--- src/rtl/prg_ray_buf_pkg.sv ---
// Shared types for the primary-ray buffer: ray payload, screen constants
// and a width helper used by the buffer and its storage array.
package prg_ray_buf_pkg;

    localparam int unsigned SCREEN_W   = 640;
    localparam int unsigned SCREEN_H   = 480;
    localparam int unsigned NUM_PIXELS = SCREEN_W * SCREEN_H;

    localparam int unsigned FLOAT_W    = 32;
    localparam int unsigned PIXEL_ID_W = 19;

    typedef logic [FLOAT_W-1:0] float_t;

    typedef struct packed {
        float_t x;
        float_t y;
        float_t z;
    } vector_t;

    typedef struct packed {
        logic [PIXEL_ID_W-1:0] pixelID;
        vector_t               dir;
    } prg_ray_t;

    // Counter width that never collapses to zero bits for tiny ranges.
    function automatic int unsigned clog2_min1(input int unsigned v);
        return (v > 1) ? $clog2(v) : 1;
    endfunction

endpackage

--- src/rtl/prg_fifo_mem.sv ---
// Register-array storage for the ray FIFO.
//   clk    : write clock
//   we     : write enable
//   waddr  : write address
//   wdata  : write data
//   raddr  : asynchronous read address
//   rdata  : asynchronous read data (mem[raddr])
// Contents are intentionally not reset.
module prg_fifo_mem #(
    parameter int unsigned DEPTH = 16,
    parameter int unsigned W     = 32
) (
    input  logic                     clk,
    input  logic                     we,
    input  logic [$clog2(DEPTH)-1:0] waddr,
    input  logic [W-1:0]             wdata,
    input  logic [$clog2(DEPTH)-1:0] raddr,
    output logic [W-1:0]             rdata
);

    logic [W-1:0] mem_q [DEPTH];
    logic [W-1:0] mem_d [DEPTH];

    // Single write port.
    always_comb begin
        mem_d = mem_q;
        if (we) begin
            mem_d[waddr] = wdata;
        end
    end

    always_ff @(posedge clk) begin
        mem_q <= mem_d;
    end

    assign rdata = mem_q[raddr];

endmodule

--- src/rtl/prg_ray_buf.sv ---
// First-word-fall-through ray buffer between prg_top and the intersection
// pipeline, with early back-pressure and a per-frame delivery counter.
//   clk              : system clock
//   rst              : asynchronous active-low reset
//   rayReady         : prg_data valid this cycle
//   prg_data         : incoming ray
//   int_to_prg_stall : registered back-pressure to prg_top
//   ray_valid        : ray_out holds a valid ray
//   ray_out          : head-of-FIFO ray
//   int_stall        : downstream cannot accept ray_out this cycle
//   frame_done       : pulse on the NUM_RAYS-th delivery (same cycle as deq)
//   occupancy        : current entry count
//   overflow         : sticky, a ray arrived with no space
module prg_ray_buf
    import prg_ray_buf_pkg::*;
#(
    parameter int unsigned DEPTH    = 16,
    parameter int unsigned SLACK    = 4,
    parameter int unsigned NUM_RAYS = NUM_PIXELS
) (
    input  logic                       clk,
    input  logic                       rst,
    input  logic                       rayReady,
    input  prg_ray_t                   prg_data,
    output logic                       int_to_prg_stall,
    output logic                       ray_valid,
    output prg_ray_t                   ray_out,
    input  logic                       int_stall,
    output logic                       frame_done,
    output logic [$clog2(DEPTH+1)-1:0] occupancy,
    output logic                       overflow
);

    localparam int unsigned PTR_W  = $clog2(DEPTH);
    localparam int unsigned OCC_W  = $clog2(DEPTH + 1);
    localparam int unsigned CNT_W  = clog2_min1(NUM_RAYS);
    localparam int unsigned RAY_W  = $bits(prg_ray_t);
    localparam int unsigned THRESH = DEPTH - SLACK;

    logic [OCC_W-1:0] count_q,   count_d;
    logic [PTR_W-1:0] wr_ptr_q,  wr_ptr_d;
    logic [PTR_W-1:0] rd_ptr_q,  rd_ptr_d;
    logic [CNT_W-1:0] ray_cnt_q, ray_cnt_d;
    logic             stall_q,   stall_d;
    logic             overflow_q, overflow_d;

    logic enq_c;
    logic deq_c;
    logic frame_done_c;
    logic [RAY_W-1:0] rdata;

    // A full FIFO still accepts a ray when the head leaves the same cycle.
    always_comb begin
        deq_c        = (count_q != '0) && !int_stall;
        enq_c        = rayReady && ((count_q < OCC_W'(DEPTH)) || deq_c);
        frame_done_c = deq_c && (ray_cnt_q == CNT_W'(NUM_RAYS - 1));
    end

    // Pointer, occupancy, back-pressure and frame bookkeeping.
    always_comb begin
        count_d    = count_q;
        wr_ptr_d   = wr_ptr_q;
        rd_ptr_d   = rd_ptr_q;
        ray_cnt_d  = ray_cnt_q;
        overflow_d = overflow_q;

        if (enq_c) begin
            wr_ptr_d = wr_ptr_q + PTR_W'(1);
        end
        if (deq_c) begin
            rd_ptr_d  = rd_ptr_q + PTR_W'(1);
            ray_cnt_d = frame_done_c ? '0 : ray_cnt_q + CNT_W'(1);
        end

        if (enq_c && !deq_c) begin
            count_d = count_q + OCC_W'(1);
        end else if (!enq_c && deq_c) begin
            count_d = count_q - OCC_W'(1);
        end

        if (rayReady && !enq_c) begin
            overflow_d = 1'b1;
        end

        // Stall is based on next-cycle occupancy so SLACK in-flight rays fit.
        stall_d = (count_d >= OCC_W'(THRESH));
    end

    always_ff @(posedge clk or negedge rst) begin
        if (!rst) begin
            count_q    <= '0;
            wr_ptr_q   <= '0;
            rd_ptr_q   <= '0;
            ray_cnt_q  <= '0;
            stall_q    <= 1'b0;
            overflow_q <= 1'b0;
        end else begin
            count_q    <= count_d;
            wr_ptr_q   <= wr_ptr_d;
            rd_ptr_q   <= rd_ptr_d;
            ray_cnt_q  <= ray_cnt_d;
            stall_q    <= stall_d;
            overflow_q <= overflow_d;
        end
    end

    prg_fifo_mem #(
        .DEPTH (DEPTH),
        .W     (RAY_W)
    ) u_mem (
        .clk   (clk),
        .we    (enq_c),
        .waddr (wr_ptr_q),
        .wdata (prg_data),
        .raddr (rd_ptr_q),
        .rdata (rdata)
    );

    assign ray_out          = prg_ray_t'(rdata);
    assign ray_valid        = (count_q != '0);
    assign occupancy        = count_q;
    assign int_to_prg_stall = stall_q;
    assign overflow         = overflow_q;
    assign frame_done       = frame_done_c;

endmodule
--- config.mk ---
export PLATFORM = asap7
export DESIGN_NAME = prg_ray_buf
export DESIGN_NICKNAME = d
export VERILOG_FILES = /design/src/rtl/prg_ray_buf_pkg.sv /design/src/rtl/prg_fifo_mem.sv /design/src/rtl/prg_ray_buf.sv
export SDC_FILE = /design/constraint.sdc
export NUM_CORES = 2
export LEC_CHECK = 0
export BUFFER_PORTS_ARGS = -buffer_cell BUFx4_ASAP7_75t_R
export CAP_MARGIN = 20
export CORE_ASPECT_RATIO = 1.2
export CORE_UTILIZATION = 55
export CORNER = WC
export DETAILED_ROUTE_END_ITERATION = 8
export HOLD_SLACK_MARGIN = 12.0
export PLACE_DENSITY = 0.74
export REMOVE_ABC_BUFFERS = 1
export SLEW_MARGIN = 20
export SYNTH_ARGS = -nofsm -noshare
export SYNTH_HDL_FRONTEND = slang
export SYNTH_SLANG_ARGS = --single-unit
--- constraint.sdc ---
# times in ps, capacitances in fF
create_clock -name clk -period 440 [get_ports clk]
set_input_delay 22 -clock clk [delete_from_list [all_inputs] [get_ports clk]]
set_output_delay 22 -clock clk [all_outputs]
set_load 2 [all_outputs]
==> results_dict.tcl <==
set metrics [dict create \
    status "finished with violations" \
    violations "setup timing" \
    cts_tree "built" \
    finalClockSkew_ps 17.8 \
    ir_worst_vdd_mv 9.71 \
    cts_made_buffers 99 \
    ios 243 \
    dieArea_sq_mm 0.00248 \
    antenna_left 0 \
    drc_errors 0 \
    wl_per_cell_um 2.74 \
    grt_usage_pct 14.2 \
    worst_setup_path_start_kind "register" \
    r2r_start "occupancy[4]" \
    p_seq_share_pct 37.7 \
    cts_max_level 3 \
    yosysUniqueCellTypes 31 \
    drt_wl_total_mm 30.7 \
    crit_path_max_incr_delay_ps 98 \
    root_buffer "BUFx16f" \
    grt-ovfl-total 0 \
    wl_m3_mm 15.6 \
    syn2layout_area_growth_pct 11.8 \
    maxSlewHeadroom_pct 24.0 \
    worstReg2RegEnd "u_mem.mem_q[45]" \
    wl_m2_mm 11.0 \
    core_area_sq_mm 0.00227 \
    p_int_w 0.0158 \
    grt_setup_unrepaired "true" \
    yosys.cell_count.top_type "AO21x1" \
    via_count 91332 \
    comb_power_share_pct 46.8 \
    m4_length_mm 3.55 \
    first_iter_violations 1998 \
    crit_type "register to output port" \
    chipWidth_um 45.6 \
    ys_seq_area_share_pct 43.8 \
    ys_seq_elements 1874 \
    hpwlAfterDp_mm 19.6 \
    worstSetupEndpoint "ray_out[83]" \
    cpMostUsedCell "AO21x1" \
    grt_start_max_net_pins 61 \
    critPathSlowestCell "DFFASRHQNx1" \
    setup_viol 1867 \
    nets 10772 \
    fill_cells 11375 \
    p_clk_share_pct 15.6 \
    layout-drive-gt1-share_pct 31.8 \
    swShare_pct 31.6 \
    yosysTopAreaCell "DFFHQNx1" \
    yosysWarningCount 1 \
    rrSetupSlack_ps -69 \
    cp.depth 9 \
    p_switching_w 0.00732 \
    rows 193 \
    clockBufferDepth 3 \
    netlist_area_sq_mm 0.00126 \
    cts_sinks 1874 \
    worst_pin_slew_ps 243 \
    required_ps 418 \
    die_h_um 54.3 \
    finalHoldViolations 0 \
    clk_pin_slew_worst_paths_ps 24 \
    fin_util_pct 61.8 \
    gp_congestion 0.574 \
    syn_area_per_cell_sq_um 0.124 \
    synth_common_cells "2,095 x AO21x1, 1,840 x DFFHQNx1, 952 x NOR2x1" \
    fmax_mhz 1490 \
    cap_viol_max_count 0 \
    start_util_pct 55.3 \
    path_cells "BUFx10, BUFx12f, BUFx4f, NAND2x1, OA211x2, OA21x2, AO21x1, AO21x1, BUFx4" \
    path_max_fanout 33 \
    critPathCaptureType "output port" \
    p_leak_nw 17800 \
    place.port_buffers 242 \
    setup.worst_path.start "rd_ptr_q[0]" \
    rr_worst_depth 6 \
    critPathTopFamily "buffers and inverters" \
    synthFlopType "DFFHQNx1" \
    grt_pass1_vias 81285 \
    netlist_instances 10127 \
    period_share_pct 153 \
    hold_class "input port to async pin" \
    clk_latency_ps 144 \
    drv_slew 0 \
    drtPass1Iterations 7 \
    critPathBufInv 4 \
    arrival_ps 649 \
    power.density_mw_per_mm2 16500 \
    synth.area.top_cells "DFFHQNx1 43%, AO21x1 15%, OA211x2 7.5%" \
    instances_no_fill 11217 \
    period_needed_ps 671 \
    grt_first_pass_wirelength_mm 45.4 \
    antennaDiodeCount 0 \
    netlist.area_leader.share_pct 42.7 \
    drt-vias-per-instance 8.14 \
    synthArstFlopShare_pct 1.81 \
    register_area_sq_um 549 \
    multi_input_area_sq_um 597 \
    dp_cells 10630 \
    worst_slack_ps -231 \
]
-- worst min path at each step --
stage	depth (start not counted)	endpoint	slack (ps)
2_1_floorplan	0	int_to_prg_stall	-6
3_3_place_gp	1	ray_cnt_q[18]	56
3_5_place_dp	1	ray_cnt_q[18]	57
4_1_cts	6	occupancy[1]	13
5_1_grt	6	ray_cnt_q[18]	22
6_report	6	ray_cnt_q[18]	29
-- power groups by stage --
stage          registers (W)  clock network [W]  logic, W
6_report             0.00873            0.00361    0.0108
5_1_grt              0.00883            0.00373    0.0113
4_1_cts              0.00873            0.00362    0.0106
3_5_place_dp         0.00886                  0    0.0102
3_3_place_gp         0.00884                  0    0.0101
2_1_floorplan        0.00884                  0   0.00603
-- tightest hold or removal path, cell delays in order --
cell   delay (ps)
BUFx2          20
BUFx2          24
BUFx2          24
BUFx4          31
BUFx2          24
BUFx3          77
-- stage by stage --
| stage | setup TNS [ps] | hold WS [ps] | setup WS (ps) | cell area [sq um] | total power [W] |
|---|---|---|---|---|---|
| finish | -76431 | 28.9 | -231 | 1400 | 0.0232 |
| global route | -91506 | 22.5 | -246 | 1400 | 0.0239 |
| CTS | -65915 | 13.2 | -242 | 1390 | 0.0229 |
| detailed placement | -33902 | 56.5 | -92.6 | 1300 | 0.0191 |
| global placement | -29145 | 55.6 | -93.6 | 1300 | 0.0190 |
| floorplan | -2803560 | -6.25 | -11353 | 1190 | 0.0149 |
-- flip-flops by register name, summed over array words and instances, names as in the netlist --
name	flops
ray_cnt_q	19
occupancy	5
u_mem.mem_q	1840
int_to_prg_stall	1
overflow	1
wr_ptr_q	4
rd_ptr_q	4
-- cell usage in the layout (no fill, tap or decap), types with 6 or more instances in the layout --
master / count
BUFx2: 557
DFFHQNx1: 1840
OA211x2: 807
INVx3: 13
AO21x1: 2080
BUFx3: 105
BUFx16f: 14
BUFx5: 21
XOR2x2: 12
NOR2x1: 952
INVx1: 871
AND4x1: 7
AO21x2: 15
NAND2x2: 6
OR3x1: 249
BUFx4f: 37
XNOR2x2: 11
OA21x2: 284
BUFx10: 32
AND3x1: 212
BUFx12f: 73
OAI21x1: 72
DFFASRHQNx1: 34
NAND2x1: 944
OR4x1: 15
OR5x1: 6
BUFx24: 103
BUFx4: 216
AND2x2: 762
BUFx6f: 318
TIEHIx1: 34
-- layout make-up --
| cell class | instances | share of cell area (%) |
|---|---|---|
| inverters | 877 | 2.75 |
| clock inverters | 22 | 0.157 |
| tie cells | 34 | 0.106 |
| well taps | 483 | 1.00 |
| repair buffers | 1319 | 10.4 |
| clock buffers | 160 | 3.93 |
| multi-input cells | 6448 | 42.5 |
| flip-flops and latches | 1874 | 39.1 |
-- timing repair --
item,4_1_cts,5_1_grt
resized for setup,179,148
endpoints found under the hold margin,1897,0
hold buffers,357,0
setup endpoints to repair,1846,1919
setup buffers,13,17
gates cloned,6,13
pin swaps,2,6
-- logic make-up after synthesis --
group	count (synthesis)	share of synthesized area, %
buffers and inverters	1804	8.72
AOI/OAI and AO/OA	3259	25.1
DFF	1874	43.8
and+or+nand+nor	3166	22.1
other	1	0.00348
xor gates and xnor gates	23	0.294
-- metal layers --
metal	track usage (%)	share of wire, %
M7	0	0
M6	0	0
M4	2.26	12
M2	33.8	36
M3	30.7	51
M5	2.09	1.9
Note: power is estimated with default switching activity, not from simulation.
